$ cat src/rtl/pipeline_hazard_controller_if.sv
// rtl/pipeline_hazard_controller_if.sv - pipeline status in, hazard control out
interface pipeline_hazard_controller_if #(
  parameter int CNT_W = 32
);
  logic [4:0]       id_rs1;
  logic [4:0]       id_rs2;
  logic             id_uses_rs2;
  logic [4:0]       ex_rs1;
  logic [4:0]       ex_rs2;
  logic [4:0]       ex_rd;
  logic             ex_mem_read;
  logic [4:0]       mem_rd;
  logic             mem_reg_write;
  logic             mem_branch;
  logic             mem_alu_zero;
  logic [4:0]       wb_rd;
  logic             wb_reg_write;
  logic             ext_stall;
  logic [1:0]       forward_a;
  logic [1:0]       forward_b;
  logic             pc_write;
  logic             if_id_write;
  logic             pipe_hold;
  logic             pc_sel;
  logic             if_id_flush;
  logic             id_ex_flush;
  logic             ex_mem_flush;
  logic [1:0]       state;
  logic             timeout_err;
  logic [CNT_W-1:0] stall_cnt;
  logic [CNT_W-1:0] flush_cnt;
  logic [CNT_W-1:0] freeze_cnt;

  // Pipeline side: drives stage status, observes control.
  modport master (
    output id_rs1, id_rs2, id_uses_rs2, ex_rs1, ex_rs2, ex_rd, ex_mem_read,
           mem_rd, mem_reg_write, mem_branch, mem_alu_zero, wb_rd, wb_reg_write,
           ext_stall,
    input  forward_a, forward_b, pc_write, if_id_write, pipe_hold, pc_sel,
           if_id_flush, id_ex_flush, ex_mem_flush, state, timeout_err,
           stall_cnt, flush_cnt, freeze_cnt
  );

  // Controller side.
  modport slave (
    input  id_rs1, id_rs2, id_uses_rs2, ex_rs1, ex_rs2, ex_rd, ex_mem_read,
           mem_rd, mem_reg_write, mem_branch, mem_alu_zero, wb_rd, wb_reg_write,
           ext_stall,
    output forward_a, forward_b, pc_write, if_id_write, pipe_hold, pc_sel,
           if_id_flush, id_ex_flush, ex_mem_flush, state, timeout_err,
           stall_cnt, flush_cnt, freeze_cnt
  );
endinterface

$ cat src/rtl/pipeline_hazard_controller.sv
// rtl/pipeline_hazard_controller.sv - RV64 5-stage forwarding/stall/flush/freeze control (HAZARD_PERF_CNT_EN enables perf counters)
module pipeline_hazard_controller #(
  parameter int FREEZE_TIMEOUT = 16,
  parameter int CNT_W          = 32
) (
  input logic                        clk,
  input logic                        reset,
  pipeline_hazard_controller_if.slave bus
);

  typedef enum logic [1:0] {
    RUN    = 2'b00,
    STALL  = 2'b01,
    FLUSH  = 2'b10,
    FREEZE = 2'b11
  } state_t;

  localparam int FW = (FREEZE_TIMEOUT < 2) ? 1 : $clog2(FREEZE_TIMEOUT + 1);
  localparam logic [FW-1:0] FREEZE_MAX = FW'(FREEZE_TIMEOUT);

  state_t        state_q;
  state_t        next_state;
  logic [FW-1:0] freeze_run_q;
  logic          timeout_err_q;
  logic          load_use;
  logic          br_taken;

  // EX_MEM result is newer than MEM_WB, so it wins when both match.
  function automatic logic [1:0] fwd_sel(
    input logic [4:0] rs,
    input logic       m_we,
    input logic [4:0] m_rd,
    input logic       w_we,
    input logic [4:0] w_rd
  );
    if (m_we && (m_rd != 5'd0) && (m_rd == rs))      return 2'b10;
    else if (w_we && (w_rd != 5'd0) && (w_rd == rs)) return 2'b01;
    else                                             return 2'b00;
  endfunction

  // Hazard conditions derived from the stage registers.
  always_comb begin
    load_use = bus.ex_mem_read && (bus.ex_rd != 5'd0) &&
               ((bus.ex_rd == bus.id_rs1) ||
                (bus.id_uses_rs2 && (bus.ex_rd == bus.id_rs2)));
    br_taken = bus.mem_branch && bus.mem_alu_zero;
  end

  // Priority resolution: freeze > branch flush > load-use stall > run.
  always_comb begin
    next_state       = RUN;
    bus.forward_a    = 2'b00;
    bus.forward_b    = 2'b00;
    bus.pc_write     = 1'b1;
    bus.if_id_write  = 1'b1;
    bus.pipe_hold    = 1'b0;
    bus.pc_sel       = 1'b0;
    bus.if_id_flush  = 1'b0;
    bus.id_ex_flush  = 1'b0;
    bus.ex_mem_flush = 1'b0;
    if (!reset) begin
      bus.forward_a = fwd_sel(bus.ex_rs1, bus.mem_reg_write, bus.mem_rd,
                              bus.wb_reg_write, bus.wb_rd);
      bus.forward_b = fwd_sel(bus.ex_rs2, bus.mem_reg_write, bus.mem_rd,
                              bus.wb_reg_write, bus.wb_rd);
      if (bus.ext_stall) begin
        // A taken branch waiting in EX_MEM is kept and handled after the freeze.
        next_state      = FREEZE;
        bus.pc_write    = 1'b0;
        bus.if_id_write = 1'b0;
        bus.pipe_hold   = 1'b1;
      end else if (br_taken) begin
        // The load-use consumer is squashed, so no bubble is needed.
        next_state       = FLUSH;
        bus.pc_sel       = 1'b1;
        bus.if_id_flush  = 1'b1;
        bus.id_ex_flush  = 1'b1;
        bus.ex_mem_flush = 1'b1;
      end else if (load_use) begin
        next_state      = STALL;
        bus.pc_write    = 1'b0;
        bus.if_id_write = 1'b0;
        bus.id_ex_flush = 1'b1;
      end
    end
  end

  // State register records the case that won last cycle.
  always_ff @(posedge clk) begin
    if (reset) state_q <= RUN;
    else       state_q <= next_state;
  end

  // Consecutive freeze tracking with a sticky timeout flag.
  always_ff @(posedge clk) begin
    if (reset) begin
      freeze_run_q  <= '0;
      timeout_err_q <= 1'b0;
    end else if (bus.ext_stall) begin
      if (freeze_run_q != FREEZE_MAX) freeze_run_q <= freeze_run_q + 1'b1;
      if (freeze_run_q + 1'b1 >= FREEZE_MAX) timeout_err_q <= 1'b1;
    end else begin
      freeze_run_q <= '0;
    end
  end

  assign bus.state       = state_q;
  assign bus.timeout_err = timeout_err_q;

`ifdef HAZARD_PERF_CNT_EN
  logic [CNT_W-1:0] stall_cnt_q;
  logic [CNT_W-1:0] flush_cnt_q;
  logic [CNT_W-1:0] freeze_cnt_q;

  // Free-running event counters, wrapping naturally.
  always_ff @(posedge clk) begin
    if (reset) begin
      stall_cnt_q  <= '0;
      flush_cnt_q  <= '0;
      freeze_cnt_q <= '0;
    end else begin
      if (next_state == STALL)  stall_cnt_q  <= stall_cnt_q + 1'b1;
      if (next_state == FLUSH)  flush_cnt_q  <= flush_cnt_q + 1'b1;
      if (next_state == FREEZE) freeze_cnt_q <= freeze_cnt_q + 1'b1;
    end
  end

  assign bus.stall_cnt  = stall_cnt_q;
  assign bus.flush_cnt  = flush_cnt_q;
  assign bus.freeze_cnt = freeze_cnt_q;
`else
  assign bus.stall_cnt  = {CNT_W{1'b0}};
  assign bus.flush_cnt  = {CNT_W{1'b0}};
  assign bus.freeze_cnt = {CNT_W{1'b0}};
`endif

endmodule
$ cat src/flat_wrapper.sv
// flat-port wrapper written by rule: the top's interface ports become plain ports
module pipeline_hazard_controller_flat 
#(
  parameter int FREEZE_TIMEOUT = 16,
  parameter int CNT_W          = 32
)
  (clk, reset, bus_id_rs1, bus_id_rs2, bus_id_uses_rs2, bus_ex_rs1, bus_ex_rs2, bus_ex_rd, bus_ex_mem_read, bus_mem_rd, bus_mem_reg_write, bus_mem_branch, bus_mem_alu_zero, bus_wb_rd, bus_wb_reg_write, bus_ext_stall, bus_forward_a, bus_forward_b, bus_pc_write, bus_if_id_write, bus_pipe_hold, bus_pc_sel, bus_if_id_flush, bus_id_ex_flush, bus_ex_mem_flush, bus_state, bus_timeout_err, bus_stall_cnt, bus_flush_cnt, bus_freeze_cnt);
  pipeline_hazard_controller_if #(.CNT_W(CNT_W)) bus_i ();
  input logic clk;
  input logic reset;
  input wire logic [$bits(bus_i.id_rs1)-1:0] bus_id_rs1;
  input wire logic [$bits(bus_i.id_rs2)-1:0] bus_id_rs2;
  input wire logic [$bits(bus_i.id_uses_rs2)-1:0] bus_id_uses_rs2;
  input wire logic [$bits(bus_i.ex_rs1)-1:0] bus_ex_rs1;
  input wire logic [$bits(bus_i.ex_rs2)-1:0] bus_ex_rs2;
  input wire logic [$bits(bus_i.ex_rd)-1:0] bus_ex_rd;
  input wire logic [$bits(bus_i.ex_mem_read)-1:0] bus_ex_mem_read;
  input wire logic [$bits(bus_i.mem_rd)-1:0] bus_mem_rd;
  input wire logic [$bits(bus_i.mem_reg_write)-1:0] bus_mem_reg_write;
  input wire logic [$bits(bus_i.mem_branch)-1:0] bus_mem_branch;
  input wire logic [$bits(bus_i.mem_alu_zero)-1:0] bus_mem_alu_zero;
  input wire logic [$bits(bus_i.wb_rd)-1:0] bus_wb_rd;
  input wire logic [$bits(bus_i.wb_reg_write)-1:0] bus_wb_reg_write;
  input wire logic [$bits(bus_i.ext_stall)-1:0] bus_ext_stall;
  output wire logic [$bits(bus_i.forward_a)-1:0] bus_forward_a;
  output wire logic [$bits(bus_i.forward_b)-1:0] bus_forward_b;
  output wire logic [$bits(bus_i.pc_write)-1:0] bus_pc_write;
  output wire logic [$bits(bus_i.if_id_write)-1:0] bus_if_id_write;
  output wire logic [$bits(bus_i.pipe_hold)-1:0] bus_pipe_hold;
  output wire logic [$bits(bus_i.pc_sel)-1:0] bus_pc_sel;
  output wire logic [$bits(bus_i.if_id_flush)-1:0] bus_if_id_flush;
  output wire logic [$bits(bus_i.id_ex_flush)-1:0] bus_id_ex_flush;
  output wire logic [$bits(bus_i.ex_mem_flush)-1:0] bus_ex_mem_flush;
  output wire logic [$bits(bus_i.state)-1:0] bus_state;
  output wire logic [$bits(bus_i.timeout_err)-1:0] bus_timeout_err;
  output wire logic [$bits(bus_i.stall_cnt)-1:0] bus_stall_cnt;
  output wire logic [$bits(bus_i.flush_cnt)-1:0] bus_flush_cnt;
  output wire logic [$bits(bus_i.freeze_cnt)-1:0] bus_freeze_cnt;
  assign bus_i.id_rs1 = bus_id_rs1;
  assign bus_i.id_rs2 = bus_id_rs2;
  assign bus_i.id_uses_rs2 = bus_id_uses_rs2;
  assign bus_i.ex_rs1 = bus_ex_rs1;
  assign bus_i.ex_rs2 = bus_ex_rs2;
  assign bus_i.ex_rd = bus_ex_rd;
  assign bus_i.ex_mem_read = bus_ex_mem_read;
  assign bus_i.mem_rd = bus_mem_rd;
  assign bus_i.mem_reg_write = bus_mem_reg_write;
  assign bus_i.mem_branch = bus_mem_branch;
  assign bus_i.mem_alu_zero = bus_mem_alu_zero;
  assign bus_i.wb_rd = bus_wb_rd;
  assign bus_i.wb_reg_write = bus_wb_reg_write;
  assign bus_i.ext_stall = bus_ext_stall;
  assign bus_forward_a = bus_i.forward_a;
  assign bus_forward_b = bus_i.forward_b;
  assign bus_pc_write = bus_i.pc_write;
  assign bus_if_id_write = bus_i.if_id_write;
  assign bus_pipe_hold = bus_i.pipe_hold;
  assign bus_pc_sel = bus_i.pc_sel;
  assign bus_if_id_flush = bus_i.if_id_flush;
  assign bus_id_ex_flush = bus_i.id_ex_flush;
  assign bus_ex_mem_flush = bus_i.ex_mem_flush;
  assign bus_state = bus_i.state;
  assign bus_timeout_err = bus_i.timeout_err;
  assign bus_stall_cnt = bus_i.stall_cnt;
  assign bus_flush_cnt = bus_i.flush_cnt;
  assign bus_freeze_cnt = bus_i.freeze_cnt;
  pipeline_hazard_controller #(.FREEZE_TIMEOUT(FREEZE_TIMEOUT), .CNT_W(CNT_W)) u_core (.clk(clk), .reset(reset), .bus(bus_i));
endmodule
$ cat config.mk
export PLATFORM = ihp-sg13g2
export DESIGN_NAME = pipeline_hazard_controller_flat
export DESIGN_NICKNAME = d
export VERILOG_FILES = /design/src/rtl/pipeline_hazard_controller_if.sv /design/src/rtl/pipeline_hazard_controller.sv /design/src/flat_wrapper.sv
export SDC_FILE = /design/constraint.sdc
export NUM_CORES = 1
export LEC_CHECK = 0
export ABC_AREA = 1
export BUFFER_PORTS_ARGS = -buffer_cell sg13g2_buf_2
export CAP_MARGIN = 20
export CORE_MARGIN = 20
export CORE_UTILIZATION = 34
export CTS_CLUSTER_DIAMETER = 60
export DETAILED_ROUTE_END_ITERATION = 10
export GPL_TIMING_DRIVEN = 0
export PLACE_DENSITY_LB_ADDON = 0.1
export SKIP_CTS_REPAIR_TIMING = 1
export SLEW_MARGIN = 20
export SYNTH_ARGS = -nofsm -noshare
export SYNTH_HDL_FRONTEND = slang
export SYNTH_SLANG_ARGS = --single-unit
export TNS_END_PERCENT = 20
$ cat constraint.sdc
create_clock -name clk -period 0.8 [get_ports clk]
set_input_delay 0.16 -clock clk [delete_from_list [all_inputs] [get_ports clk]]
set_output_delay 0.16 -clock clk [all_outputs]
set_load 0.02 [all_outputs]
$ cat ihp-sg13g2_excerpts/config.mk
# From ihp-sg13g2/config.mk (excerpt)
# A value set with ?= is a default, which the design's own settings replace.
export DONT_USE_CELLS += \
sg13g2_lgcp_1 \
sg13g2_sighold \
sg13g2_slgcp_1 \
sg13g2_dfrbp_2
export CORE_MARGIN ?= 17.5
export PLACE_DENSITY ?= 0.65
export MIN_ROUTING_LAYER    ?= Metal2
export MAX_ROUTING_LAYER    ?= Metal5
$ cat ihp-sg13g2_excerpts/tech.lef
# From ihp-sg13g2/lef/sg13g2_tech.lef (excerpt)
LAYER Metal2
  TYPE ROUTING ;
  DIRECTION VERTICAL ;
  PITCH 0.48 ;
  WIDTH 0.20 ;
END Metal2
LAYER Metal3
  TYPE ROUTING ;
  DIRECTION HORIZONTAL ;
  PITCH 0.42 ;
  WIDTH 0.20 ;
END Metal3
LAYER Metal4
  TYPE ROUTING ;
  DIRECTION VERTICAL ;
  PITCH 0.48 ;
  WIDTH 0.20 ;
END Metal4
LAYER Metal5
  TYPE ROUTING ;
  DIRECTION HORIZONTAL ;
  PITCH 0.42 ;
  WIDTH 0.20 ;
END Metal5
# From ihp-sg13g2/lef/sg13g2_stdcell.lef (excerpt)
SITE CoreSite
  CLASS CORE ;
  SIZE 0.48 BY 3.78 ;
END CoreSite
$ cat ihp-sg13g2_excerpts/setRC.tcl
# From ihp-sg13g2/setRC.tcl (excerpt)
# kohm/um and pF/um, for estimates until the routed wires are extracted.
set_layer_rc -layer Metal2 -resistance 2.53519E-03 -capacitance 1.69121E-04
set_layer_rc -layer Metal3 -resistance 1.54329E-03 -capacitance 1.82832E-04
set_layer_rc -layer Metal4 -resistance 6.31424E-04 -capacitance 1.66454E-04
set_layer_rc -layer Metal5 -resistance 6.84051E-04 -capacitance 8.57431E-05
set_wire_rc -signal -resistance 2.07259E-03 -capacitance 1.73072E-04
set_wire_rc -clock -resistance 2.48603E-03 -capacitance 1.44812E-04
$ cat ihp-sg13g2_excerpts/cells.lib
/* Parts of the Liberty data used for synthesis and timing (excerpt, values as in the source).
   Cells: for some kinds of gate, the type with the most instances after synthesis of run 1. It also
   covers part of the worst setup path after synthesis of run 1. Delay tables are given for some
   arcs of that path, cut to the rows and columns near its slews and loads. Everything else is left
   out. */
/* ihp-sg13g2/lib/sg13g2_stdcell_typ_1p20V_25C.lib */
library (sg13g2_stdcell_typ_1p20V_25C) {
  delay_model : table_lookup;
  capacitive_load_unit (1,pf);
  leakage_power_unit : "1pW";
  time_unit : "1ns";
  voltage_unit : "1V";
  nom_temperature : 25;
  nom_voltage : 1.2;
  operating_conditions (sg13g2_stdcell_typ_1p20V_25C) {
    process : 1;
    temperature : 25;
    voltage : 1.2;
  }
  lu_table_template (TIMING_DELAY_7x7ds1) {
    variable_1 : input_net_transition;
    variable_2 : total_output_net_capacitance;
  }
  cell (sg13g2_buf_1) {
    area : 7.2576;
    cell_leakage_power : 110.317;
    pin (X) {
      direction : "output";
      function : "A";
      max_capacitance : 0.3;
      timing () {
        related_pin : "A";
        timing_sense : positive_unate;
        timing_type : combinational;
        cell_rise (TIMING_DELAY_7x7ds1) {
          index_1 ("0.0966, 0.174, 0.3294");
          index_2 ("0.001, 0.0234");
          values ( \
            "0.0829743, 0.149228", \
            "0.103788, 0.170779", \
            "0.132908, 0.202704" \
          );
        }
      }
    }
    pin (A) {
      direction : "input";
      capacitance : 0.00226339;
      rise_capacitance : 0.00229273;
      fall_capacitance : 0.00223405;
    }
  }
  cell (sg13g2_inv_1) {
    area : 5.4432;
    cell_leakage_power : 63.0032;
    pin (Y) {
      direction : "output";
      function : "!(A)";
      max_capacitance : 0.3;
      timing () {
        related_pin : "A";
        timing_sense : negative_unate;
        timing_type : combinational;
        cell_rise (TIMING_DELAY_7x7ds1) {
          index_1 ("0.0186, 0.0966, 0.174");
          index_2 ("0.001, 0.0234");
          values ( \
            "0.0205647, 0.0848969", \
            "0.0398334, 0.127379", \
            "0.0494593, 0.16103" \
          );
        }
      }
    }
    pin (A) {
      direction : "input";
      capacitance : 0.00286745;
      rise_capacitance : 0.0029192;
      fall_capacitance : 0.00281571;
    }
  }
  cell (sg13g2_nand2_1) {
    area : 7.2576;
    cell_leakage_power : 81.2456;
    pin (Y) {
      direction : "output";
      function : "!(A*B)";
      max_capacitance : 0.3;
      timing () {
        related_pin : "A";
        timing_sense : negative_unate;
        timing_type : combinational;
        cell_fall (TIMING_DELAY_7x7ds1) {
          index_1 ("0.0186, 0.0966");
          index_2 ("0.001, 0.0234");
          values ( \
            "0.0301493, 0.124142", \
            "0.0529312, 0.165599" \
          );
        }
      }
    }
    pin (A) {
      direction : "input";
      capacitance : 0.00288593;
      rise_capacitance : 0.00292764;
      fall_capacitance : 0.00284422;
    }
    pin (B) {
      direction : "input";
      capacitance : 0.00297812;
      rise_capacitance : 0.00309603;
      fall_capacitance : 0.0028602;
    }
  }
  cell (sg13g2_nor2_1) {
    area : 7.2576;
    cell_leakage_power : 82.9235;
    pin (Y) {
      direction : "output";
      function : "!(A+B)";
      max_capacitance : 0.3;
    }
    pin (A) {
      direction : "input";
      capacitance : 0.00304068;
      rise_capacitance : 0.00301218;
      fall_capacitance : 0.00306918;
    }
    pin (B) {
      direction : "input";
      capacitance : 0.00291906;
      rise_capacitance : 0.00299277;
      fall_capacitance : 0.00284534;
    }
  }
  cell (sg13g2_nor2b_1) {
    area : 9.072;
    pin (Y) {
      direction : "output";
      function : "!(A+!B_N)";
      max_capacitance : 0.3;
      timing () {
        related_pin : "A";
        timing_sense : negative_unate;
        timing_type : combinational;
        cell_rise (TIMING_DELAY_7x7ds1) {
          index_1 ("0.0186, 0.0966");
          index_2 ("0.001, 0.0234");
          values ( \
            "0.035322, 0.168088", \
            "0.0582541, 0.20336" \
          );
        }
        cell_fall (TIMING_DELAY_7x7ds1) {
          index_1 ("0.0966, 0.174");
          index_2 ("0.001, 0.0234");
          values ( \
            "0.0430792, 0.119788", \
            "0.0544813, 0.15415" \
          );
        }
      }
    }
    pin (A) {
      direction : "input";
      capacitance : 0.00292348;
      rise_capacitance : 0.00299738;
      fall_capacitance : 0.00284958;
    }
    pin (B_N) {
      direction : "input";
      capacitance : 0.00226593;
      rise_capacitance : 0.00229613;
      fall_capacitance : 0.00223574;
    }
  }
  cell (sg13g2_xor2_1) {
    area : 14.5152;
    cell_leakage_power : 184.817;
    pin (X) {
      direction : "output";
      function : "(A^B)";
      max_capacitance : 0.3;
    }
    pin (A) {
      direction : "input";
      capacitance : 0.00574527;
      rise_capacitance : 0.00581365;
      fall_capacitance : 0.00567688;
    }
    pin (B) {
      direction : "input";
      capacitance : 0.00513561;
      rise_capacitance : 0.00521677;
      fall_capacitance : 0.00505445;
    }
  }
}
* After elaboration in Yosys (flattened, before gate mapping)
Cells that the tools add are included.
Cells by class: add/subtract/negate cells 1, reductions and logical operators 16, bitwise logic cells 1, $lt $le $gt $ge 1, equality and inequality tests 7, mux-type cells 22
Operators by type and width (count):
- $eq A5 B5 Y1 | 6
- $mux W1 | 16
- $reduce_bool A5 Y1 | 3
- $mux W2 | 6
- $logic_and A1 B1 Y1 | 10
- $add A5 B1 Y5 const B | 1
- $ge A5 B5 Y1 const B | 1
- $ne A5 B5 Y1 const B | 1
- $reduce_and A2 Y1 | 1
- $reduce_or A2 Y1 | 1
- $logic_or A1 B1 Y1 | 1
- $not A1 Y1 | 1
Word-level totals: flip-flop bits (word level) 8, logic and storage cells 51

* Longest topological paths before layout
Gate-level depths: netlist of run 1.
word-level depth 8, depth in mapped cells 10, depth with buffers taken out 9

* Worst setup path after synthesis of run 1
OpenSTA, ideal clock, no wires.
path type in2out, from input port bus_ex_rd[2], to output port bus_pc_write, cell stages on the path 8, path slack -0.177 ns, arrival time 0.817 ns, cell sequence inv_1 -> nand2_1 -> nor4_1 -> nor2b_1 -> nand2_2 -> nor2b_2 -> nor2b_1 -> buf_1
On the way: word-level cells in the longest chain between the ends 8
Ends and longest elaborated chain:
- start: declaration | RTL line flat_wrapper.sv:16 | input wire logic [$bits(bus_i.ex_rd)-1:0] bus_ex_rd;
- $eq A5 B5 Y1 | RTL line pipeline_hazard_controller.sv:45 | (bus.id_uses_rs2 && (bus.ex_rd == bus.id_rs2)));
- $logic_and A1 B1 Y1 | RTL line pipeline_hazard_controller.sv:45
- $logic_or A1 B1 Y1 | RTL line pipeline_hazard_controller.sv:44 | ((bus.ex_rd == bus.id_rs1) ||
- $logic_and A1 B1 Y1 * | RTL line pipeline_hazard_controller.sv:43 | load_use = bus.ex_mem_read && (bus.ex_rd != 5'd0) &&
- $mux W1 * (4 in series)
- end: declaration | RTL line flat_wrapper.sv:27 | output wire logic [$bits(bus_i.pc_write)-1:0] bus_pc_write;
Mark *: on every way between the ends. The rest lies on a longest branch, timed or not.

* Final worst setup path of run 1
from input port bus_ex_rd[4], to output port bus_pc_write
On the way: word-level cells in the longest chain between the ends 8
Ends and longest elaborated chain:
- $eq A5 B5 Y1 | RTL line pipeline_hazard_controller.sv:45
- $logic_and A1 B1 Y1 | RTL line pipeline_hazard_controller.sv:45
- $logic_or A1 B1 Y1 | RTL line pipeline_hazard_controller.sv:44
- $logic_and A1 B1 Y1 * | RTL line pipeline_hazard_controller.sv:43
- $mux W1 * | RTL line pipeline_hazard_controller.sv:79 | end else if (load_use) begin
- $mux W1 * | RTL line pipeline_hazard_controller.sv:72 | end else if (br_taken) begin
- $mux W1 * | RTL line pipeline_hazard_controller.sv:66 | if (bus.ext_stall) begin
- $mux W1 * | RTL line pipeline_hazard_controller.sv:61 | if (!reset) begin
Marked as above.

* Cells and area after synthesis of run 1, for the excerpt's cell types
Cells by type:
- buf_1 | count 99, area of all instances 718.5 um^2
- nand2_1 | count 18, area of all instances 130.6 um^2
- nor2_1 | count 15, area of all instances 108.9 um^2
- xor2_1 | count 14, area of all instances 203.2 um^2
- inv_1 | count 11, area of all instances 59.9 um^2
- nor2b_1 | count 6, area of all instances 54.4 um^2
- other types (18) | count 57, area of all instances 943.5 um^2
- total | count 220, area of all instances 2219.0 um^2

* Worst setup path after synthesis of run 1, arc by arc
OpenSTA, ideal clock, no wires.
Start of the path: path type in2out, arrival at the input port 0.1600 ns
Arcs:
- inv_1 | timing arc A to Y, edge in and out fall to rise, slew at the input 0.0000 ns, load 0.0088 pF, arc delay 0.0366 ns
- nand2_1 | timing arc A to Y, edge in and out rise to fall, slew at the input 0.0402 ns, load 0.0027 pF, arc delay 0.0442 ns
- nor4_1 | timing arc D to Y, edge in and out fall to rise, slew at the input 0.0324 ns, load 0.0030 pF, arc delay 0.0997 ns
- nor2b_1 | timing arc A to Y, edge in and out rise to fall, slew at the input 0.1142 ns, load 0.0084 pF, arc delay 0.0726 ns
- nand2_2 | timing arc B to Y, edge in and out fall to rise, slew at the input 0.0506 ns, load 0.0088 pF, arc delay 0.0471 ns
- nor2b_2 | timing arc A to Y, edge in and out rise to fall, slew at the input 0.0371 ns, load 0.0028 pF, arc delay 0.0272 ns
- nor2b_1 | timing arc A to Y, edge in and out fall to rise, slew at the input 0.0233 ns, load 0.0223 pF, arc delay 0.1636 ns
- buf_1 | timing arc A to X, edge in and out rise to rise, slew at the input 0.1990 ns, load 0.0200 pF, arc delay 0.1657 ns
At the end point: arrival time 0.8165 ns, data required time 0.6400 ns, path slack -0.1765 ns

==> results of run 1 <==
area by class of cell:
cell class	count	area (um^2)	share of cell area (%)
Multi-Input combinational cell	99	1080	29.0
Inverter	12	87.1	2.35
Buffer	99	720	19.4
Clock buffer	3	43.5	1.17
Timing Repair Buffer	58	633	17.1
Tie cell	104	755	20.3
Sequential cell	8	396	10.7
per-layer routing:
layer	vias to the layer above	GRT usage (%)
Metal4	0	0
Metal1	809	-
Metal5	-	0
Metal3	6	10.2
Metal2	493	17.0
synth_stat cells:
cell type	count
nor2b_1	6
xnor2_1	13
a21o_1	1
and2_1	1
nor2b_2	1
dfrbpq_1	8
nor3_1	5
nand2b_1	3
nor4_1	4
nand2_1	18
nand4_1	3
and2_2	1
nand3_1	3
tielo	1
nand2_2	3
o21ai_1	1
nor2_2	2
nor2_1	15
tiehi	1
buf_1	99
inv_1	11
a21oi_1	5
xor2_1	14
inv_8	1
flip-flops by register name, indices dropped and copies added, names as in the netlist:
name and flops:
u_core.bus.timeout_err 1, u_core.freeze_run_q 5, u_core.bus.state 2
worst reg2reg max path, stage delays in order, from the launching register on:
cell and delay (ps):
dfrbpq_1 240, inv_8 40, nor2_2 90, nand2_2 60
xnor2_1 90, and2_2 90, a21o_1 100
worst min path at each step:
stage                                       from                      to  slack [ps]  depth (start not counted)
after floorplan                            reset     u_core.bus.state[1]         210                          1
after CTS                                  reset     u_core.bus.state[1]         180                          2
after global routing                       reset     u_core.bus.state[1]         200                          2
after global placement    u_core.freeze_run_q[0]  u_core.freeze_run_q[0]         300                          1
final                                      reset     u_core.bus.state[1]         180                          2
after detailed placement  u_core.bus.timeout_err  u_core.bus.timeout_err         310                          1
metrics by stage:
step | setup TNS (ps) | setup WS [ps] | hold slack, ps | cell area (um^2) | util [%]
finish | -1090 | -225 | 183 | 3710 | 61.3
global placement | -1390 | -255 | 299 | 3490 | 57.6
floorplan | -110 | -71.2 | 213 | 2980 | -
CTS | -1440 | -256 | 179 | 3540 | 58.4
detailed placement | -1420 | -250 | 309 | 3490 | 57.6
global route | -1850 | -303 | 198 | 3710 | 61.3
kinds of logic after synthesis:
kind of cell	after synthesis	share of synthesized area (%)
buf+inv	111	35.9
simple gates	65	25.1
xor+xnor	27	17.7
flops	8	17.7
compound gates	7	3.03
other cells	2	0.654
power by group through the flow:
stage,clock network [mW],registers (mW),logic (mW)
5_1_grt,0.253,0.557,0.676
2_1_floorplan,0,0.564,0.400
3_3_place_gp,0,0.561,0.533
3_5_place_dp,0,0.561,0.536
6_report,0.224,0.557,0.614
4_1_cts,0.232,0.556,0.536
==> impl_metrics.env, run 1 <==
export IMPL_grt_pass1_vias=1382
export IMPL_crit_chain="buf_2, xnor2_1, nand2_1, nor2b_1, nand2_1, nand2_2, nand2_2, nor2b_2, nor2b_2, buf_2, buf_8"
export IMPL_rows=20
export IMPL_area_growth_syn_to_layout_pct=67.3
export IMPL_path_class="in -> out"
export IMPL_fin_crit_sh_pct=128
export IMPL_finalClockSkew_ps=0.547
export IMPL_drv_fanout=0
export IMPL_die_area_um2=14600
export IMPL_violations="negative setup slack"
export IMPL_power_total_mw=1.39
export IMPL_syn_inst=220
export IMPL_num_antenna_cells=0
export IMPL_p_seq_share_pct=39.9
export IMPL_clk_pin_slew_worst_paths_ps=40
export IMPL_taps=0
export IMPL_ir_drop_mv=2.05
export IMPL_p_clk_share_pct=16.1
export IMPL_maxSlewHeadroom_pct=94.9
export IMPL_r2r_start="u_core.freeze_run_q[2]"
export IMPL_setup_viol=8
export IMPL_htreeDepth=1
export IMPL_reg2reg_to="u_core.bus.timeout_err"
export IMPL_worstSetupStartpoint="bus_ex_rd[4]"
export IMPL_fin_nets=429
export IMPL_portBuffers=57
export IMPL_die_h_um=121
export IMPL_layout_common_cells="99 x buf_1, 96 x tielo, 52 x buf_2"
export IMPL_drive_gt1_share_pct=22.7
export IMPL_path_buf_inv=3
export IMPL_routed_wl_um=7050
export IMPL_synth_avg_cell_area_um2=10.1
export IMPL_synth_seq_area_share_pct=17.7
export IMPL_cts_tree="done"
export IMPL_yosysTopAreaCell="buf_1"
export IMPL_core_area_um2=6060
export IMPL_layout_min_cycle_time_ps=1020
export IMPL_vias=1308
export IMPL_yosys_warnings=1
export IMPL_grt_max_degree=8
export IMPL_cp_top_family="simple AND/OR/NAND/NOR gates"
export IMPL_wl_metal4_um=55
export IMPL_grt_pass1_wl_um=9930
export IMPL_hpwl_um=6630
export IMPL_r2r_setup_slack_ps=-20
export IMPL_gr_total_overflow=0
export IMPL_power_switching_mw=0.458
export IMPL_highest_layer="Metal4"
export IMPL_final_common_cell="buf_1"
export IMPL_slowest_stage="xnor2_1"
export IMPL_track_usage_pct=6.57
export IMPL_drt_iter0_markers=35
export IMPL_worst_slew_pin_transition_ps=129
export IMPL_endpoint="bus_pc_write"
export IMPL_antenna_found_initial=0
export IMPL_placed_cells=379
export IMPL_critPathMaxStageDelay_ps=90
export IMPL_syn_area_um2=2220
export IMPL_synth_seq_cells=8
export IMPL_layout_setup_ws_ps=-225
export IMPL_rsz0062_at_grt="true"
export IMPL_cp_end_kind="output pin"
export IMPL_detail_route_antenna_nets=0
export IMPL_status="finished with violations"
export IMPL_route_metal3_wl_um=2880
export IMPL_cts_sinks=8
export IMPL_cts_buffers=3
export IMPL_cp_required_ps=640
export IMPL_gp_congestion=0.613
export IMPL_yosys_cell_types_count=24
export IMPL_clk_path_buf_depth=2
export IMPL_ios=154
export IMPL_num_fill_cells=392
export IMPL_hold_viol=0
export IMPL_yosysTopAreaCellShare_pct=32.4
export IMPL_clock_fmax_mhz=976
export IMPL_cp_max_fo=3
export IMPL_pwr_share_comb_pct=44.0
export IMPL_drv_cap=0
export IMPL_fin_cells=383
export IMPL_start_util_pct=36.6
export IMPL_wl_metal2_um=4110
export IMPL_p_leak_nw=158
export IMPL_clock_latency_ps=160
export IMPL_wire_per_inst_um=18.4
export IMPL_chipWidth_um=121
export IMPL_drc=0
export IMPL_internal_power_mw=0.936
export IMPL_worstPathArrival_ps=860
export IMPL_viasPerCell=3.42
export IMPL_synth_area_leaders="buf_1 32%, dfrbpq_1 18%, xor2_1 9.2%, xnor2_1 8.5%, nand2_1 5.9%"
export IMPL_first_pass_iters=4
export IMPL_hold_path_class="in -> reg"
export IMPL_rr_worst_depth=6
export IMPL_crit_cells=11
export IMPL_root_buffer="buf_4"
export IMPL_drv_slew=0
export IMPL_cp_start_kind="primary input"
export IMPL_p_sw_share_pct=32.9
export IMPL_power_density_nw_per_um2=376
Note: power is estimated with default switching activity, not from simulation.
==> inputs of run 2 (changes only) <==
- PLACE_DENSITY_LB_ADDON: 0.1 -> 0.2
==> run 2 against run 1 <==
The run still ends with negative setup slack unresolved. Clock skew up 1.1 ps. Maximum frequency down 0.75%. Count of clock-buffer cells in the layout unchanged. Cell count down 0.26%. Wire length up 1.0%. Power down 0.26%. Non-clock buffer count down 1. Sequential cell count unchanged. Critical endpoint unchanged. Largest cell class unchanged.
==> impl_metrics.env, run 2 (synthesis gave the netlist of run 1 again) <==
export IMPL_largest_reg_flops=5
export IMPL_grtUsagemetal4_pct=0
export IMPL_drv_cap=0
export IMPL_grt_pass1_wl_um=9630
export IMPL_p_sw_share_pct=32.9
export IMPL_dp_slack_ps=-261
export IMPL_gp_congestion=0.610
export IMPL_layout_common_cells="98 x buf_1, 96 x tielo, 52 x buf_2"
export IMPL_layout_min_cycle_time_ps=1030
export IMPL_maxSlewHeadroom_pct=94.4
export IMPL_regMostFlops="u_core.freeze_run_q"
export IMPL_root_buffer="buf_4"
export IMPL_hold_path_class="in -> reg"
export IMPL_drv_slew=0
export IMPL_rsz0062_at_grt="true"
export IMPL_fin_cells=382
export IMPL_regArea_um2=396
export IMPL_drive_gt1_share_pct=22.8
export IMPL_fin_nets=428
export IMPL_cp_end_kind="output pin"
export IMPL_taps=0
export IMPL_p_seq_share_pct=40.1
export IMPL_worstPathArrival_ps=870
export IMPL_drv_fanout=0
export IMPL_holdPathStages=2
export IMPL_hpwl_um=6640
export IMPL_htreeDepth=1
export IMPL_power_density_nw_per_um2=376
export IMPL_wl_metal4_um=31
export IMPL_start_util_pct=36.6
export IMPL_die_h_um=121
export IMPL_vias=1302
export IMPL_core_area_um2=6060
export IMPL_wire_per_inst_um=18.6
export IMPL_cts_sinks=8
export IMPL_ios=154
export IMPL_ir_drop_mv=2.23
export IMPL_p_leak_nw=160
export IMPL_num_antenna_cells=0
export IMPL_use_metal2_pct=16.3
export IMPL_routed_wl_um=7120
export IMPL_placed_cells=379
export IMPL_drc=0
export IMPL_chipWidth_um=121
export IMPL_cp_required_ps=640
export IMPL_p_clk_share_pct=15.8
export IMPL_multiInputGateArea_um2=1080
export IMPL_die_area_um2=14600
export IMPL_status="finished with violations"
export IMPL_finalClockSkew_ps=1.66
export IMPL_fin_hold_ws_ps=178
export IMPL_clk_path_buf_depth=2
export IMPL_path_class="in -> out"
export IMPL_metal3_usage_pct=10.0
export IMPL_fin_util_pct=61.0
export IMPL_track_usage_pct=6.38
export IMPL_rows=20
export IMPL_antenna_found_initial=0
export IMPL_hold_viol=0
export IMPL_detail_route_antenna_nets=0
export IMPL_clock_latency_ps=160
export IMPL_route_metal3_wl_um=2910
export IMPL_busiest_layer="Metal2"
export IMPL_rr_worst_depth=6
export IMPL_final_common_cell="buf_1"
export IMPL_grt_max_degree=8
export IMPL_drt_iter0_markers=29
export IMPL_portBuffers=57
export IMPL_cts_tree="done"
export IMPL_fin_crit_sh_pct=129
export IMPL_area_growth_syn_to_layout_pct=66.6
export IMPL_layout_setup_ws_ps=-233
export IMPL_cts_buffers=3
export IMPL_worst_slew_pin_transition_ps=140
export IMPL_internal_power_mw=0.933
export IMPL_gr_total_overflow=0
export IMPL_cp_start_kind="primary input"
export IMPL_clk_pin_slew_worst_paths_ps=30
export IMPL_first_pass_iters=4
export IMPL_viasPerCell=3.41
export IMPL_num_fill_cells=390
export IMPL_violations="negative setup slack"
export IMPL_grt_pass1_vias=1328
export IMPL_clock_fmax_mhz=968
export IMPL_setup_viol=10
export IMPL_power_switching_mw=0.458
export IMPL_wl_metal2_um=4170
export IMPL_pwr_share_comb_pct=44.1
export IMPL_cp_max_fo=3
==> run 2: worst paths after layout <==
| path | startpoint | endpoint | slack, ps |
|---|---|---|---|
| worst max-delay path | bus_ex_rd[1] | bus_pc_write | -230 |
| worst min-delay path | reset | u_core.bus.state[1] | 180 |
| worst max register to register | u_core.freeze_run_q[2] | u_core.bus.timeout_err | -10 |
| worst min register to register | u_core.freeze_run_q[0] | u_core.freeze_run_q[0] | 280 |
==> run 2: critical path, stage by stage <==
cell and delay, ps:
buf_2 80, xor2_1 110, nor2_2 50, nand3_1 90
nand2_2 60, nand2_2 60, nor2b_2 60, nor2b_2 40
buf_2 80, buf_8 70
==> run 2: power groups by stage <==
stage / Sequential (mW) / Clock (mW) / Combinational (mW)
after floorplan: 0.564 / 0 / 0.400
after global placement: 0.561 / 0 / 0.532
after detailed placement: 0.561 / 0 / 0.537
after CTS: 0.556 / 0.228 / 0.537
after global routing: 0.557 / 0.248 / 0.669
final: 0.558 / 0.220 / 0.613
==> run 2: area by class of cell <==
class	count	area share (%)
clock buffers	3	1.18
repair buffers	57	16.7
tie cells	104	20.4
plain buffers	99	19.5
flip-flops and latches	8	10.7
multi-input cells	99	29.2
inverters	12	2.36
==> run 2: routing by layer <==
layer / share of wire, % / up-vias
Metal4: 0.44 / 0
Metal3: 41 / 8
Metal1: - / 808
Metal5: 0 / -
Metal2: 59 / 486
==> run 2: per-stage QoR <==
step / power, mW / area [um^2] / setup TNS, ps
after floorplan: 0.964 / 2980 / -110
after global placement: 1.09 / 3490 / -1390
after detailed placement: 1.10 / 3490 / -1510
after CTS: 1.32 / 3540 / -1520
after global routing: 1.47 / 3700 / -1820
final: 1.39 / 3700 / -1160
